<file path="src/rtl/ts_surface_ctrl_if.sv">
// Bundle of the event, scan-output and RAM-port signals of ts_surface_ctrl.
// The slave modport is the controller's view; master is the environment's.
interface ts_surface_ctrl_if;
  logic [14:0] now_ts;
  logic        ev_valid;
  logic        ev_ready;
  logic [7:0]  ev_addr;
  logic        clr_start;
  logic        scan_start;
  logic        busy;
  logic        feat_valid;
  logic [7:0]  feat_addr;
  logic [15:0] feat_age;
  logic        scan_done;
  logic        we_a;
  logic [7:0]  addr_a;
  logic [15:0] din_a;
  logic [7:0]  addr_b;
  logic [15:0] dout_b;

  modport slave (
    input  now_ts, ev_valid, ev_addr, clr_start, scan_start, dout_b,
    output ev_ready, busy, feat_valid, feat_addr, feat_age, scan_done,
           we_a, addr_a, din_a, addr_b
  );

  modport master (
    output now_ts, ev_valid, ev_addr, clr_start, scan_start, dout_b,
    input  ev_ready, busy, feat_valid, feat_addr, feat_age, scan_done,
           we_a, addr_a, din_a, addr_b
  );
endinterface

</file>
<file path="src/rtl/ts_surface_ctrl.sv">
// Time-surface RAM sequencer: clears, writes event timestamps (port A), streams ages (port B).
// Define TS_AGE_SAT_EN to report ages above MAX_AGE as 16'hFFFF.
module ts_surface_ctrl #(
  parameter logic [15:0] MAX_AGE    = 16'h7FFF,
  parameter logic [15:0] EMPTY_WORD = 16'h8000
) (
  input logic               clk,
  input logic               rst,
  ts_surface_ctrl_if.slave  bus
);

  typedef enum logic [2:0] {
    S_INIT,
    S_CLEAR,
    S_IDLE,
    S_SCAN,
    S_DRAIN
  } state_t;

  state_t      r_state;
  logic [7:0]  r_cnt;
  logic        r_busy;
  logic        r_ev_ready;
  logic        r_clr_we;
  logic        r_scan_rd;
  logic        r_scan_done;

  logic        r_rd_vld;
  logic [7:0]  r_rd_addr;
  logic        r_feat_valid;
  logic [7:0]  r_feat_addr;
  logic [15:0] r_feat_age;

  logic        w_ev_fire;
  logic        w_cnt_last;
  logic [14:0] w_age_raw;
  logic [15:0] w_age;

  assign w_cnt_last = (r_cnt == 8'hFF);
  assign w_ev_fire  = bus.ev_valid & r_ev_ready;

  // Outputs are registered alongside the state so they are valid from the first cycle of each state.
  always_ff @(posedge clk or posedge rst) begin
    if (rst) begin
      r_state     <= S_INIT;
      r_cnt       <= 8'd0;
      r_busy      <= 1'b1;
      r_ev_ready  <= 1'b0;
      r_clr_we    <= 1'b0;
      r_scan_rd   <= 1'b0;
      r_scan_done <= 1'b0;
    end else begin
      r_scan_done <= 1'b0;
      case (r_state)
        S_INIT: begin
          r_state  <= S_CLEAR;
          r_cnt    <= 8'd0;
          r_clr_we <= 1'b1;
        end
        S_CLEAR: begin
          if (w_cnt_last) begin
            r_state    <= S_IDLE;
            r_cnt      <= 8'd0;
            r_clr_we   <= 1'b0;
            r_busy     <= 1'b0;
            r_ev_ready <= 1'b1;
          end else begin
            r_cnt <= r_cnt + 8'd1;
          end
        end
        S_IDLE: begin
          // Clear has priority; a simultaneous scan request is dropped.
          if (bus.clr_start) begin
            r_state    <= S_CLEAR;
            r_cnt      <= 8'd0;
            r_clr_we   <= 1'b1;
            r_busy     <= 1'b1;
            r_ev_ready <= 1'b0;
          end else if (bus.scan_start) begin
            r_state   <= S_SCAN;
            r_cnt     <= 8'd0;
            r_scan_rd <= 1'b1;
            r_busy    <= 1'b1;
          end
        end
        S_SCAN: begin
          if (w_cnt_last) begin
            r_state   <= S_DRAIN;
            r_cnt     <= 8'd0;
            r_scan_rd <= 1'b0;
          end else begin
            r_cnt <= r_cnt + 8'd1;
          end
        end
        S_DRAIN: begin
          if (r_cnt == 8'd1) begin
            r_state     <= S_IDLE;
            r_cnt       <= 8'd0;
            r_busy      <= 1'b0;
            r_scan_done <= 1'b1;
          end else begin
            r_cnt <= r_cnt + 8'd1;
          end
        end
        default: begin
          r_state    <= S_INIT;
          r_cnt      <= 8'd0;
          r_busy     <= 1'b1;
          r_ev_ready <= 1'b0;
          r_clr_we   <= 1'b0;
          r_scan_rd  <= 1'b0;
        end
      endcase
    end
  end

  assign w_age_raw = bus.now_ts - bus.dout_b[14:0];

  always_comb begin
    w_age = {1'b0, w_age_raw};
    if (bus.dout_b[15]) begin
      w_age = 16'hFFFF;
    end
`ifdef TS_AGE_SAT_EN
    else if ({1'b0, w_age_raw} > MAX_AGE) begin
      w_age = 16'hFFFF;
    end
`endif
  end

  // Two-stage read pipeline: address tag follows the RAM latency, then the age is registered.
  always_ff @(posedge clk or posedge rst) begin
    if (rst) begin
      r_rd_vld     <= 1'b0;
      r_rd_addr    <= 8'd0;
      r_feat_valid <= 1'b0;
      r_feat_addr  <= 8'd0;
      r_feat_age   <= 16'd0;
    end else begin
      r_rd_vld     <= r_scan_rd;
      r_rd_addr    <= r_scan_rd ? r_cnt : 8'd0;
      r_feat_valid <= r_rd_vld;
      r_feat_addr  <= r_rd_vld ? r_rd_addr : 8'd0;
      r_feat_age   <= r_rd_vld ? w_age : 16'd0;
    end
  end

  assign bus.ev_ready   = r_ev_ready;
  assign bus.busy       = r_busy;
  assign bus.scan_done  = r_scan_done;
  assign bus.feat_valid = r_feat_valid;
  assign bus.feat_addr  = r_feat_addr;
  assign bus.feat_age   = r_feat_age;

  assign bus.we_a   = r_clr_we | w_ev_fire;
  assign bus.addr_a = r_clr_we  ? r_cnt :
                      w_ev_fire ? bus.ev_addr : 8'd0;
  assign bus.din_a  = r_clr_we  ? EMPTY_WORD :
                      w_ev_fire ? {1'b0, bus.now_ts} : 16'd0;
  assign bus.addr_b = r_scan_rd ? r_cnt : 8'd0;

endmodule

</file>
<file path="src/flat_wrapper.sv">
// flat-port wrapper written by rule: the top's interface ports become plain ports
module ts_surface_ctrl_flat 
#(
  parameter logic [15:0] MAX_AGE    = 16'h7FFF,
  parameter logic [15:0] EMPTY_WORD = 16'h8000
)
  (clk, rst, bus_now_ts, bus_ev_valid, bus_ev_addr, bus_clr_start, bus_scan_start, bus_dout_b, bus_ev_ready, bus_busy, bus_feat_valid, bus_feat_addr, bus_feat_age, bus_scan_done, bus_we_a, bus_addr_a, bus_din_a, bus_addr_b);
  ts_surface_ctrl_if bus_i ();
  input logic clk;
  input logic rst;
  input wire logic [$bits(bus_i.now_ts)-1:0] bus_now_ts;
  input wire logic [$bits(bus_i.ev_valid)-1:0] bus_ev_valid;
  input wire logic [$bits(bus_i.ev_addr)-1:0] bus_ev_addr;
  input wire logic [$bits(bus_i.clr_start)-1:0] bus_clr_start;
  input wire logic [$bits(bus_i.scan_start)-1:0] bus_scan_start;
  input wire logic [$bits(bus_i.dout_b)-1:0] bus_dout_b;
  output wire logic [$bits(bus_i.ev_ready)-1:0] bus_ev_ready;
  output wire logic [$bits(bus_i.busy)-1:0] bus_busy;
  output wire logic [$bits(bus_i.feat_valid)-1:0] bus_feat_valid;
  output wire logic [$bits(bus_i.feat_addr)-1:0] bus_feat_addr;
  output wire logic [$bits(bus_i.feat_age)-1:0] bus_feat_age;
  output wire logic [$bits(bus_i.scan_done)-1:0] bus_scan_done;
  output wire logic [$bits(bus_i.we_a)-1:0] bus_we_a;
  output wire logic [$bits(bus_i.addr_a)-1:0] bus_addr_a;
  output wire logic [$bits(bus_i.din_a)-1:0] bus_din_a;
  output wire logic [$bits(bus_i.addr_b)-1:0] bus_addr_b;
  assign bus_i.now_ts = bus_now_ts;
  assign bus_i.ev_valid = bus_ev_valid;
  assign bus_i.ev_addr = bus_ev_addr;
  assign bus_i.clr_start = bus_clr_start;
  assign bus_i.scan_start = bus_scan_start;
  assign bus_i.dout_b = bus_dout_b;
  assign bus_ev_ready = bus_i.ev_ready;
  assign bus_busy = bus_i.busy;
  assign bus_feat_valid = bus_i.feat_valid;
  assign bus_feat_addr = bus_i.feat_addr;
  assign bus_feat_age = bus_i.feat_age;
  assign bus_scan_done = bus_i.scan_done;
  assign bus_we_a = bus_i.we_a;
  assign bus_addr_a = bus_i.addr_a;
  assign bus_din_a = bus_i.din_a;
  assign bus_addr_b = bus_i.addr_b;
  ts_surface_ctrl #(.MAX_AGE(MAX_AGE), .EMPTY_WORD(EMPTY_WORD)) u_core (.clk(clk), .rst(rst), .bus(bus_i));
endmodule
</file>
<file path="config.mk">
export PLATFORM = asap7
export DESIGN_NAME = ts_surface_ctrl_flat
export DESIGN_NICKNAME = d
export VERILOG_FILES = /design/src/rtl/ts_surface_ctrl_if.sv /design/src/rtl/ts_surface_ctrl.sv /design/src/flat_wrapper.sv
export SDC_FILE = /design/constraint.sdc
export NUM_CORES = 1
export LEC_CHECK = 0
export BUFFER_PORTS_ARGS = -buffer_cell BUFx2_ASAP7_75t_R
export CORE_ASPECT_RATIO = 0.5
export CORE_MARGIN = 1.2
export CORE_UTILIZATION = 58
export CORNER = BC
export DETAILED_ROUTE_END_ITERATION = 16
export PLACE_DENSITY = 0.91
export SLEW_MARGIN = 20
export SYNTH_ARGS = -nofsm -noshare
export SYNTH_HDL_FRONTEND = slang
export SYNTH_SLANG_ARGS = --single-unit
</file>
<file path="constraint.sdc">
# times in ps, capacitances in fF
create_clock -name clk -period 470 [get_ports clk]
set_clock_uncertainty 15 [all_clocks]
set_input_delay 70.5 -clock clk [delete_from_list [all_inputs] [get_ports clk]]
set_output_delay 70.5 -clock clk [all_outputs]
set_load 1 [all_outputs]
</file>
<file path="asap7_excerpts/config.mk">
# From asap7/config.mk (excerpt)
# The design's config.mk overrides what is set with ?=.
export DONT_USE_CELLS          = *x1p*_ASAP7* *xp*_ASAP7*
export DONT_USE_CELLS          += SDF* ICG*
export PLACE_DENSITY ?= 0.60
export MIN_ROUTING_LAYER       ?= M2
export MIN_CLK_ROUTING_LAYER   ?= M4
export MAX_ROUTING_LAYER       ?= M7
</file>
<file path="asap7_excerpts/tech.lef">
# From asap7/lef/asap7_tech_1x_201209.lef (excerpt)
LAYER M2
  TYPE ROUTING ;
  DIRECTION HORIZONTAL ;
  WIDTH 0.018 ;
  PITCH 0.045 0.036 ;
END M2
LAYER M3
  TYPE ROUTING ;
  DIRECTION VERTICAL ;
  PITCH 0.036 ;
  WIDTH 0.018 ;
END M3
LAYER M4
  TYPE ROUTING ;
  DIRECTION HORIZONTAL ;
  PITCH 0.048 ;
  WIDTH 0.024 ;
END M4
LAYER M5
  TYPE ROUTING ;
  DIRECTION VERTICAL ;
  PITCH 0.048 ;
  WIDTH 0.024 ;
END M5
LAYER M6
  TYPE ROUTING ;
  DIRECTION HORIZONTAL ;
  PITCH 0.064 ;
  WIDTH 0.032 ;
END M6
LAYER M7
  TYPE ROUTING ;
  DIRECTION VERTICAL ;
  PITCH 0.064 ;
  WIDTH 0.032 ;
  TYPE ROUTING ;
  DIRECTION VERTICAL ;
END M7
# From asap7/lef/asap7sc7p5t_28_R_1x_220121a.lef (excerpt)
SITE asap7sc7p5t
  CLASS CORE ;
  SIZE 0.054 BY 0.270 ;
END asap7sc7p5t
</file>
<file path="asap7_excerpts/setRC.tcl">
# From asap7/setRC.tcl (excerpt)
# Resistance in kohm and capacitance in fF, per um of wire. Final timing uses extracted values instead.
set_layer_rc -layer M2 -resistance 4.62311E-02 -capacitance 1.84542E-01
set_layer_rc -layer M3 -resistance 3.63251E-02 -capacitance 1.53955E-01
set_layer_rc -layer M4 -resistance 2.03083E-02 -capacitance 1.89434E-01
set_layer_rc -layer M5 -resistance 1.93005E-02 -capacitance 1.71593E-01
set_layer_rc -layer M6 -resistance 1.18619E-02 -capacitance 1.76146E-01
set_layer_rc -layer M7 -resistance 1.25311E-02 -capacitance 1.47030E-01
set_wire_rc -signal -resistance 3.23151E-02 -capacitance 1.73323E-01
set_wire_rc -clock -resistance 5.13971E-02 -capacitance 1.44549E-01
</file>
<file path="asap7_excerpts/cells.lib">
/* Excerpt of the cell library that the flow read, with its values unchanged. Cells: for some kinds
   of gate, the type with the most total area after synthesis of the first run. It also covers part
   of the worst setup path after synthesis of the first run. Delay tables are given for some arcs of
   that path, cut to the rows and columns near its slews and loads. Of an arc's conditions, only
   those that set its delay on the path are kept. Units and nominal conditions, the same in each
   file, are given once. Other cells, attributes and tables are omitted. */
/* asap7/lib/NLDM/asap7sc7p5t_INVBUF_RVT_FF_nldm_220122.lib.gz */
library (asap7sc7p5t_INVBUF_RVT_FF_nldm_211120) {
  delay_model : table_lookup;
  capacitive_load_unit (1,ff);
  leakage_power_unit : "1pW";
  time_unit : "1ps";
  voltage_unit : "1V";
  nom_temperature : 0;
  nom_voltage : 0.77;
  operating_conditions (PVT_0P77V_0C) {
    process : 1;
    temperature : 0;
    voltage : 0.77;
  }
  lu_table_template (delay_template_7x7_x1) {
    variable_1 : input_net_transition;
    variable_2 : total_output_net_capacitance;
  }
  cell (INVx1_ASAP7_75t_R) {
    area : 0.04374;
    leakage_power () {
      value : 32.6162;
    }
    pin (Y) {
      direction : output;
      function : "!A";
      timing () {
        related_pin : "A";
        timing_sense : negative_unate;
        timing_type : combinational;
        cell_fall (delay_template_7x7_x1) {
          index_1 ("5, 10");
          index_2 ("1.44, 2.88");
          values ( \
            "6.37879, 9.72935", \
            "7.93671, 11.3697" \
          );
        }
      }
    }
    pin (A) {
      direction : input;
      capacitance : 0.683716;
    }
  }
}
/* asap7/lib/NLDM/asap7sc7p5t_OA_RVT_FF_nldm_211120.lib.gz */
library (asap7sc7p5t_OA_RVT_FF_nldm_211120) {
  lu_table_template (delay_template_7x7_x1) {
    variable_1 : input_net_transition;
    variable_2 : total_output_net_capacitance;
  }
  cell (OA21x2_ASAP7_75t_R) {
    area : 0.10206;
    leakage_power () {
      value : 118.393;
    }
    pin (Y) {
      direction : output;
      function : "(A1 * B) + (A2 * B)";
    }
    pin (A1) {
      direction : input;
      capacitance : 0.618357;
    }
    pin (A2) {
      direction : input;
      capacitance : 0.64849;
    }
    pin (B) {
      direction : input;
      capacitance : 0.636321;
    }
  }
  cell (OAI22x1_ASAP7_75t_R) {
    area : 0.1458;
    pin (Y) {
      direction : output;
      function : "(!A1 * !A2) + (!B1 * !B2)";
      timing () {
        related_pin : "B1";
        timing_sense : negative_unate;
        timing_type : combinational;
        when : "(A1 * A2 * !B2)";
        cell_rise (delay_template_7x7_x1) {
          index_1 ("5, 10, 20");
          index_2 ("1.44, 2.88, 5.76");
          values ( \
            "10.9483, 14.6566, 22.0105", \
            "12.1332, 15.8606, 23.193", \
            "14.3653, 18.1812, 25.6283" \
          );
        }
      }
    }
    pin (A1) {
      direction : input;
      capacitance : 1.19764;
    }
    pin (A2) {
      direction : input;
      capacitance : 1.33519;
    }
    pin (B1) {
      direction : input;
      capacitance : 1.10439;
    }
    pin (B2) {
      direction : input;
      capacitance : 1.24926;
    }
  }
}
/* asap7/lib/NLDM/asap7sc7p5t_SIMPLE_RVT_FF_nldm_211120.lib.gz */
library (asap7sc7p5t_SIMPLE_RVT_FF_nldm_250407) {
  lu_table_template (delay_template_7x7) {
    variable_1 : input_net_transition;
    variable_2 : total_output_net_capacitance;
  }
  cell (AND2x2_ASAP7_75t_R) {
    area : 0.08748;
    cell_leakage_power : 91.3895;
    leakage_power () {
      value : 91.3895;
    }
    pin (Y) {
      direction : output;
      function : "(A * B)";
    }
    pin (A) {
      direction : input;
      capacitance : 0.565527;
    }
    pin (B) {
      direction : input;
      capacitance : 0.577011;
    }
  }
  cell (MAJx2_ASAP7_75t_R) {
    area : 0.13122;
    pin (Y) {
      direction : output;
      function : "(A * B) + (A * C) + (B * C)";
      timing () {
        related_pin : "A";
        timing_sense : positive_unate;
        timing_type : combinational;
        when : "(B * !C)";
        cell_fall (delay_template_7x7) {
          index_1 ("20, 40, 80");
          index_2 ("1.44, 2.88");
          values ( \
            "23.2714, 25.7979", \
            "28.4215, 31.0341", \
            "35.6157, 38.3269" \
          );
        }
      }
    }
    pin (A) {
      direction : input;
      capacitance : 0.660089;
    }
    pin (B) {
      direction : input;
      capacitance : 1.2507;
    }
    pin (C) {
      direction : input;
      capacitance : 1.07706;
    }
  }
  cell (NAND2x1_ASAP7_75t_R) {
    area : 0.08748;
    pin (Y) {
      direction : output;
      function : "(!A) + (!B)";
      timing () {
        related_pin : "B";
        timing_sense : negative_unate;
        timing_type : combinational;
        cell_rise (delay_template_7x7) {
          index_1 ("10, 20");
          index_2 ("0.72, 1.44, 2.88");
          values ( \
            "7.80387, 9.91639, 13.8902", \
            "10.0462, 12.84, 17.2648" \
          );
        }
      }
    }
    pin (A) {
      direction : input;
      capacitance : 1.07898;
    }
    pin (B) {
      direction : input;
      capacitance : 1.08055;
    }
  }
  cell (XNOR2x2_ASAP7_75t_R) {
    area : 0.16038;
    cell_leakage_power : 154.365;
    leakage_power () {
      value : 154.365;
    }
    pin (Y) {
      direction : output;
      function : "(A * B) + (!A * !B)";
    }
    pin (A) {
      direction : input;
      capacitance : 1.08224;
    }
    pin (B) {
      direction : input;
      capacitance : 1.01434;
    }
  }
  cell (XOR2x2_ASAP7_75t_R) {
    area : 0.16038;
    pin (Y) {
      direction : output;
      function : "(A * !B) + (!A * B)";
      timing () {
        related_pin : "B";
        timing_sense : non_unate;
        timing_type : combinational;
        cell_rise (delay_template_7x7) {
          index_1 ("10, 20");
          index_2 ("1.44, 2.88");
          values ( \
            "25.3921, 28.0178", \
            "28.3523, 30.9757" \
          );
        }
      }
    }
    pin (A) {
      direction : input;
      capacitance : 0.995826;
    }
    pin (B) {
      direction : input;
      capacitance : 1.08174;
    }
  }
}
/* asap7/lib/NLDM/asap7sc7p5t_SEQ_RVT_FF_nldm_220123.lib */
library (asap7sc7p5t_SEQ_RVT_FF_nldm_220123) {
  cell (DFFASRHQNx1_ASAP7_75t_R) {
    area : 0.37908;
    leakage_power () {
      value : 190.671;
    }
    pin (QN) {
      direction : output;
      function : "IQN";
    }
    pin (CLK) {
      direction : input;
      capacitance : 0.503152;
    }
    pin (D) {
      direction : input;
      capacitance : 0.623429;
    }
    pin (RESETN) {
      direction : input;
      capacitance : 0.802909;
    }
    pin (SETN) {
      direction : input;
      capacitance : 1.16446;
    }
    ff (IQN,IQNN) {
      clear : "!SETN";
      clocked_on : "CLK";
      next_state : "!D";
      preset : "!RESETN";
    }
  }
}
</file>
Yosys cells after proc, flatten, opt, wreduce, memory -nomap -nowiden
Cells that the tools add are included.

$add $sub $neg: 2. Multipliers: 0. Divide/modulo/power cells: 0. Order comparisons: 0. Equal/unequal tests: 13. Shift-type cells: 0. Muxes and demuxes: 33. Bitwise operators: 6. Reduce and logical (&&, ||, !) cells: 11.

Operators by type and width (count): 8-bit 2-to-1 mux (8); 16-bit 2-to-1 mux (3); 8-bit case mux with 3 select lines (1); 15-bit 2-to-1 mux (1); 3-bit 2-to-1 mux (5); 3-bit case mux with 5 select lines (1); 15-bit subtractor (1); 4-bit AND reduction (3); 1-bit 2-to-1 mux (10); 8-bit by 1-bit adder with 8-bit output, second input constant (1); 8-bit by 1-bit == test with 1-bit output, second input constant (1); 8-bit == test, second input constant (1); 1-bit case mux with 4 select lines (2); 3-bit by 2-bit == test with 1-bit output, second input constant (2); 2-bit by 1-bit inequality test with 1-bit output, second input constant (3); 2-bit inequality test, second input constant (3); 1-bit case mux with 3 select lines (2); 3-bit AND reduction (2); 2-bit OR reduction (3); 3-bit OR reduction (2); 1-bit NOT (4); 3-bit by 1-bit == test with 1-bit output, second input constant (1); 3-bit == test, second input constant (1); 3-bit zero test (1); 3 further kinds (3).

Register bits: 50. Bits in latches: 0. Memory bits (writable): 0. Memory bits (read-only): 0. Input port bits: 44. Output and inout bits: 61. Word-level logic and storage cells: 77. Memories: 0.

Depth between registers and ports, before layout
Gate-level depths: netlist of the first run.

Depth in word-level cells: 4. Gate-level depth with buffers: 9.

Worst setup path after synthesis of the first run
Ideal clock, no wire load.

Path type: in2reg. Start point: input port bus_now_ts[0]. End point: register u_core.r_feat_age[10] (netlist: u_core.bus.feat_age[10]). Library setup time: 14.7 ps. Arrival: 230.7 ps. Required time: 440.3 ps. Slack: 209.7 ps. Stages: 9. Path buffers: 0. Cells stage by stage: INVx1 -> NAND2x1 -> FAx1 -> MAJx2 -> MAJx2 -> OAI22x1 -> OA21x2 -> XOR2x2 -> OA21x2.

Cells in the longest elaborated chain, start to end: 3.

Ends and longest elaborated chain: from (decl) (RTL line flat_wrapper.sv:11) `input wire logic [$bits(bus_i.now_ts)-1:0] bus_now_ts;`; 15-bit subtractor (RTL line ts_surface_ctrl.sv:117) `assign w_age_raw = bus.now_ts - bus.dout_b[14:0];`; 16-bit 2-to-1 mux (RTL line ts_surface_ctrl.sv:121) `if (bus.dout_b[15]) begin`; 16-bit 2-to-1 mux (RTL line ts_surface_ctrl.sv:144) `r_feat_age <= r_rd_vld ? w_age : 16'd0;`; to (signal assigned) (RTL line ts_surface_ctrl.sv:144); to (decl) (RTL line ts_surface_ctrl.sv:32) `logic [15:0] r_feat_age;`.

Every way passes these cells. A chain may end at the register's enable or synchronous reset.

Worst setup path in the final report of the first run
Start point: register u_core.r_ev_ready (netlist: u_core.bus.ev_ready). End point: output port bus_addr_a[7].

Cells in the longest elaborated chain, start to end: 3.

Ends and longest elaborated chain: from (decl) (RTL line ts_surface_ctrl.sv:23) `logic r_ev_ready;`; from (signal assigned) (RTL line ts_surface_ctrl.sv:48) `r_ev_ready <= 1'b0;`; from (signal assigned) (RTL line ts_surface_ctrl.sv:66) `r_ev_ready <= 1'b1;`; from (signal assigned) (RTL line ts_surface_ctrl.sv:78) `r_ev_ready <= 1'b0;`; 1-bit AND (RTL line ts_surface_ctrl.sv:40) `assign w_ev_fire = bus.ev_valid & r_ev_ready;`; 8-bit 2-to-1 mux (RTL line ts_surface_ctrl.sv:157) `w_ev_fire ? bus.ev_addr : 8'd0;`; 8-bit 2-to-1 mux (RTL line ts_surface_ctrl.sv:156) `assign bus.addr_a = r_clr_we ? r_cnt :`; to (decl) (RTL line flat_wrapper.sv:24) `output wire logic [$bits(bus_i.addr_a)-1:0] bus_addr_a;`.

Every way passes these cells.

Use of the excerpt's cells after synthesis of the first run
Instances and area: DFFASRHQNx1 (count 50, area 18.954 um^2); XNOR2x2 (count 20, area 3.208 um^2); INVx1 (count 70, area 3.062 um^2); AND2x2 (count 28, area 2.449 um^2); OA21x2 (count 24, area 2.449 um^2); MAJx2 (count 12, area 1.575 um^2); NAND2x1 (count 14, area 1.225 um^2); XOR2x2 (count 6, area 0.962 um^2); OAI22x1 (count 1, area 0.146 um^2); types not in the excerpt (29) (count 126, area 12.801 um^2); all cells (count 351, area 46.831 um^2).

Cell delays on the worst setup path before layout of the first run
Ideal clock, no wire load.

Path type: in2reg. Input arrival: 70.5 ps.

Arcs: INVx1 (timing arc A->Y, edges rise->fall, slew at the input 0.0 ps, fanout 3, output load 2.35 fF, cell delay 6.9 ps, output arrival 77.4 ps); NAND2x1 (timing arc B->Y, edges fall->rise, slew at the input 12.2 ps, fanout 1, output load 1.65 fF, cell delay 11.1 ps, output arrival 88.5 ps); FAx1 (timing arc CI->CON, edges rise->fall, slew at the input 14.2 ps, fanout 2, output load 1.74 fF, cell delay 18.0 ps, output arrival 106.6 ps); MAJx2 (timing arc A->Y, edges fall->fall, slew at the input 26.9 ps, fanout 1, output load 1.08 fF, cell delay 24.4 ps, output arrival 131.0 ps); MAJx2 (timing arc C->Y, edges fall->fall, slew at the input 8.3 ps, fanout 3, output load 2.80 fF, cell delay 22.8 ps, output arrival 153.7 ps); OAI22x1 (timing arc B1->Y, edges fall->rise, slew at the input 12.2 ps, fanout 3, output load 2.27 fF, cell delay 14.8 ps, output arrival 168.5 ps); OA21x2 (timing arc A1->Y, edges rise->rise, slew at the input 22.9 ps, fanout 3, output load 2.80 fF, cell delay 23.1 ps, output arrival 191.6 ps); XOR2x2 (timing arc B->Y, edges rise->rise, slew at the input 12.9 ps, fanout 1, output load 0.65 fF, cell delay 24.8 ps, output arrival 216.4 ps); OA21x2 (timing arc A2->Y, edges rise->rise, slew at the input 6.7 ps, fanout 1, output load 0.62 fF, cell delay 14.3 ps, output arrival 230.7 ps).

Arrival: 230.7 ps. Required time: 440.3 ps. Slack: 209.7 ps.

==> flow_summary.json, run 1 <==
{
  "arrival_ps": 221,
  "status": "completed",
  "max_cap_viol_count": 0,
  "placed_cell_area_um2": 56.8,
  "fin_area_um2": 57.5,
  "synth_seq_area_share_pct": 40.5,
  "grt_pass1_vias": 3230,
  "drc": 0,
  "p_leak_nw": 33.0,
  "ys_types": 38,
  "clock_sinks": 50,
  "ant_nets": 0,
  "min_period_ps": 307,
  "dp_hpwl_um": 738,
  "post-place-ws_ps": 183,
  "m3_length_um": 424,
  "clk_latency_ps": 44,
  "slew_headroom_pct": 57.4,
  "critPathRequiredTime_ps": 385,
  "syn_inst": 351,
  "most-common-layout-cells": "104 x BUFx2, 70 x INVx1, 50 x DFFASRHQNx1, 50 x TIEHIx1, 28 x AND2x2",
  "area_growth_pct": 22.8,
  "cp_max_fo": 23,
  "ctsHoldBuffers": 0,
  "synth.top_cell.area_share_pct": 40.5,
  "start_util_pct": 62.4,
  "ios": 105,
  "grt_max_degree": 30,
  "yosys_warnings": 1,
  "start_kind": "flip-flop",
  "dr.first_iter.drc_count": 93,
  "clkTransAtPathRegs_ps": 21,
  "syn_area_per_cell_um2": 0.133,
  "finalSetupViolCount": 0,
  "avgViaCountPerCell": 6.42,
  "layout-drive-gt1-share_pct": 46.4,
  "gr-total-overflow": 0,
  "rsz0062_at_grt": "no",
  "finalCritPeriodShare_pct": 65.3,
  "wl_per_cell_um": 1.63,
  "fmax_mhz": 3260,
  "first_pass_iters": 4,
  "cts_setup_buffers": 0,
  "clockBufferDepth": 2,
  "hold-worst-slack_ps": 16.5,
  "wl_m2_um": 277,
  "endpoint_kind": "primary output",
  "die_h_um": 8.75,
  "netlist_top_cells_area": "DFFASRHQNx1 40%, XNOR2x2 6.8%, INVx1 6.5%",
  "syn_area_um2": 46.8,
  "ir_worst_vdd_uv": 2100,
  "slew_violations": 0,
  "die_area_um2": 132,
  "hold_viol_final": 0,
  "ctsResizeCount": 0,
  "post-route-util_pct": 76.6,
  "grt_pass1_wl_mm": 1.43,
  "port_buffers": 104,
  "nNetsFinal": 543,
  "finalWorstSetupSlack_ps": 163,
  "final_common_cell": "BUFx2",
  "hp-class": "flip-flop to flip-flop",
  "core.rowCount": 22,
  "grt_usage_pct": 8.30,
  "cts_tree": "built",
  "synth_largest_area_cell": "DFFASRHQNx1",
  "cts-root-buf": "BUFx4",
  "critPathKind": "flip-flop to primary output",
  "tightest_slew_ps": 136,
  "vias": 3482,
  "finalSetupTns_ps": 0,
  "cts_inserted_buffers": 5,
  "synth_seq_cells": 50,
  "route.m4.wl_um": 97,
  "die_width_um": 15.1,
  "routabilityCongestion": 0.516,
  "h-tree-depth": 2,
  "wl_um": 881,
  "power_density_mw_per_mm2": 4280,
  "antenna_cells": 0,
  "core_area_um2": 75.1
}
final timing paths:
kind                                                     end                            start  cells past startpoint  slack (ps)
hold reg to reg            u_core.bus.feat_addr[2]$_DFF_PP0_    u_core.r_rd_addr[2]$_DFF_PP0_                      1          17
hold / removal             u_core.bus.feat_addr[2]$_DFF_PP0_    u_core.r_rd_addr[2]$_DFF_PP0_                      1          17
max in group asynchronous   u_core.bus.feat_age[6]$_DFF_PP0_                              rst                      3         318
setup reg to reg               u_core.r_state[1]$_DFFE_PP0P_      u_core.r_cnt[2]$_DFFE_PP0P_                      7         216
min in group asynchronous    u_core.bus.ev_ready$_DFFE_PP0P_                              rst                      2          39
setup / recovery                               bus_addr_a[7]  u_core.bus.ev_ready$_DFFE_PP0P_                      4         163
Yosys cell counts:
cell	instances
AND2x2	28
AND3x1	8
AND4x1	5
AND4x2	1
AND5x1	1
AO21x1	14
AO222x2	1
AO22x1	8
AO32x1	2
AOI21x1	4
AOI22x1	1
BUFx2	13
BUFx6f	1
DFFASRHQNx1	50
FAx1	1
INVx1	70
MAJx2	12
NAND2x1	14
NAND2x2	2
NAND3x1	1
NOR2x1	21
OA211x2	6
OA21x2	24
OA222x2	2
OA31x2	1
OAI21x1	6
OAI22x1	1
OR2x2	11
OR2x4	1
OR3x1	8
OR3x2	1
OR4x1	1
OR4x2	2
OR5x1	1
OR5x2	1
TIEHIx1	1
XNOR2x2	20
XOR2x2	6
layer usage:
layer	track usage, %	part of all wire (%)
M4	3.09	11
M7	0	0
M3	16.8	48
M2	16.2	31
M6	0	0
M5	4.69	9.2
stage by stage:
step	instances	total power, mW
floorplan	400	0.153
global placement	535	0.167
detailed placement	535	0.168
CTS	542	0.246
global route	542	0.254
finish	542	0.246
sequential cells by signal, indices dropped and copies added, names as in the netlist:
name / cells
u_core.r_state: 3
u_core.bus.scan_done: 1
u_core.r_scan_rd: 1
u_core.r_cnt: 8
u_core.r_clr_we: 1
u_core.r_rd_addr: 8
u_core.bus.busy: 1
u_core.bus.feat_addr: 8
u_core.r_rd_vld: 1
u_core.bus.feat_age: 16
u_core.bus.feat_valid: 1
u_core.bus.ev_ready: 1
final cells by class:
class,count,area (um2)
multi-input combinational,216,23.7
sequential,50,19.0
fill,406,17.5
timing repair buffer,105,7.67
inverter,70,3.06
tie,50,2.19
tap,44,1.28
clock buffer,5,0.510
clock inverter,2,0.175
kinds of logic (layout without fill, tap and decap cells):
| kind of cell | Yosys count | count (layout) | share of synthesized area [%] |
|---|---|---|---|
| flops | 50 | 50 | 40.5 |
| simple gates | 107 | 107 | 21.1 |
| compound gates | 70 | 70 | 16.8 |
| xor+xnor | 26 | 26 | 8.90 |
| other cells | 1 | 50 | 0.0934 |
| buf+inv | 84 | 182 | 8.87 |
| fa+ha+maj | 13 | 13 | 3.80 |
power by group:
part | leakage, nW | internal, mW | total [mW] | switching (mW)
Combinational | 27.4 | 0.0376 | 0.0734 | 0.0358
Clock | 0.511 | 0.0285 | 0.0810 | 0.0525
Sequential | 5.15 | 0.0917 | 0.0917 | 0
worst max-delay path, stage by stage (launching register included):
cell and delay, ps:
DFFASRHQNx1 52, INVx1 15, AND3x1 60, AO22x1 30
BUFx2 14
(Power assumes the default switching activity.)
==> run 2: changes to the inputs <==
CORE_UTILIZATION = 54   (was 58)
PLACE_DENSITY = 0.86   (was 0.91)
clock period = 300 ps   (was 470 ps; I/O delays follow)
==> flow_summary.json, run 2 (same netlist as run 1, synthesis figures left out) <==
{
  "grt_pass1_vias": 3197,
  "cp_top_family": "simple AND/OR/NAND/NOR gates",
  "rsz0062_at_grt": "no",
  "cts_tree": "built",
  "placed_cells": 539,
  "finalSetupViolCount": 0,
  "h-tree-depth": 2,
  "min_period_ps": 281,
  "wl_per_cell_um": 1.67,
  "finalSetupTns_ps": 0,
  "antenna_cells": 0,
  "finalCritPeriodShare_pct": 93.6,
  "clk_latency_ps": 45,
  "first_pass_iters": 4,
  "largest_reg_flops": 16,
  "critical_path.slowest_cell": "AND3x1",
  "die_h_um": 8.99,
  "most-common-layout-cells": "105 x BUFx2, 70 x INVx1, 50 x DFFASRHQNx1, 50 x TIEHIx1, 28 x AND2x2",
  "routabilityCongestion": 0.514,
  "vias": 3420,
  "grt_usage_pct": 8.18,
  "status": "completed",
  "die_area_um2": 140,
  "clockBufferDepth": 2,
  "clkTransAtPathRegs_ps": 21,
  "grt_pass1_wl_mm": 1.46,
  "hold_viol_final": 0,
  "core.rowCount": 23,
  "slowest_delay_ps": 62,
  "slew_headroom_pct": 66.3,
  "clock_sinks": 50,
  "fmax_mhz": 3560,
  "cts-root-buf": "BUFx4",
  "cp_max_fo": 23,
  "dr.first_iter.drc_count": 116,
  "dp_hpwl_um": 760,
  "drc": 0,
  "ios": 105,
  "core_area_um2": 81.5,
  "final_common_cell": "BUFx2",
  "critPathRequiredTime_ps": 240,
  "worstPathCellList": "INVx1 > AND3x1 > AO22x1 > BUFx2",
  "max_cap_viol_count": 0,
  "finalNonFillerCells": 548,
  "start_util_pct": 57.5,
  "power_density_mw_per_mm2": 6980,
  "die_width_um": 15.6,
  "slew_violations": 0,
  "gr-total-overflow": 0,
  "cts_inserted_buffers": 5,
  "grt_max_degree": 46,
  "layout-drive-gt1-share_pct": 46.8,
  "tightest_slew_ps": 108,
  "port_buffers": 104,
  "arrival_ps": 221,
  "nNetsFinal": 546,
  "ant_nets": 0,
  "critPathBufInv": 2,
  "ir_worst_vdd_uv": 3750,
  "endpoint_kind": "primary output",
  "hp-class": "input pin to asynchronous set/reset pin",
  "wl_um": 913,
  "critPathKind": "flip-flop to primary output",
  "p_leak_nw": 33.6,
  "area_growth_pct": 23.9,
  "avgViaCountPerCell": 6.24,
  "start_kind": "flip-flop"
}
==> run 2: cell types whose count changed in the layout (fill, tap and decap cells not counted), sizes merged <==
cell / previous run / this run
BUF: 110 / 114
==> run 2: report_power, final <==
group / total, mW / switching (mW) / internal, mW / leakage, nW
clock: 0.146 / 0.0863 / 0.0601 / 0.680
combinational: 0.115 / 0.0559 / 0.0591 / 27.7
sequential: 0.144 / 0 / 0.144 / 5.15
total: 0.405 / 0.142 / 0.263 / 33.6
==> run 2: worst reg2reg max path, stage delays in order (launching register included) <==
cell	delay, ps
DFFASRHQNx1	60
OR4x2	45
OR5x2	48
NAND2x2	19
NAND2x2	14
OR3x1	23
INVx1	6
OR3x2	11
==> run 2: routing by layer <==
layer / global-route usage [%] / vias to the layer above / routed length [um]
M1: - / 1372 / -
M2: 16.7 / 1751 / 307
M3: 15.8 / 216 / 428
M4: 3.36 / 81 / 93
M5: 4.44 / 0 / 82
M6: 0 / 0 / 0
M7: 0 / - / 0
==> run 2: repair_timing <==
item,in CTS,in global routing
hold endpoints to repair,5,0
resized for setup,0,0
hold buffers,1,0
setup buffers,0,0
==> run 2: worst paths after layout <==
path                                                       from                                end  slack [ps]  cells past startpoint
worst max-delay path            u_core.bus.ev_ready$_DFFE_PP0P_                      bus_addr_a[1]          19                      4
worst max register to register      u_core.r_cnt[2]$_DFFE_PP0P_      u_core.r_state[1]$_DFFE_PP0P_          48                      7
min in group clk                                  bus_clr_start    u_core.bus.ev_ready$_DFFE_PP0P_           9                      3
max in group asynchronous                                   rst        u_core.r_cnt[7]$_DFFE_PP0P_         201                      4
worst min-delay path                                        rst        u_core.r_clr_we$_DFFE_PP0P_           2                      3
worst min register to register    u_core.r_rd_addr[4]$_DFF_PP0_  u_core.bus.feat_addr[4]$_DFF_PP0_          16                      1
==> run 2: cell type report <==
type                    count  area [um2]
multi-input cells         216        23.7
fillers                   455        23.5
flip-flops and latches     50        19.0
repair buffers            108        7.92
inverters                  70        3.06
tie cells                  50        2.19
well taps                  46        1.34
clock buffers               6       0.685
clock inverters             2       0.190
==> run 2: stage by stage <==
step           total power [mW]  setup slack [ps]  cell area [um2]  utilization (%)  hold slack, ps
2_1_floorplan             0.239              63.2             49.0                -            17.6
3_3_place_gp              0.262              43.6             57.1             70.0            17.7
3_5_place_dp              0.263              41.7             57.1             70.0            18.2
4_1_cts                   0.405              18.6             58.0             71.2           0.208
5_1_grt                   0.418              8.55             58.0             71.2           0.545
6_report                  0.405              19.2             58.0             71.2            1.80
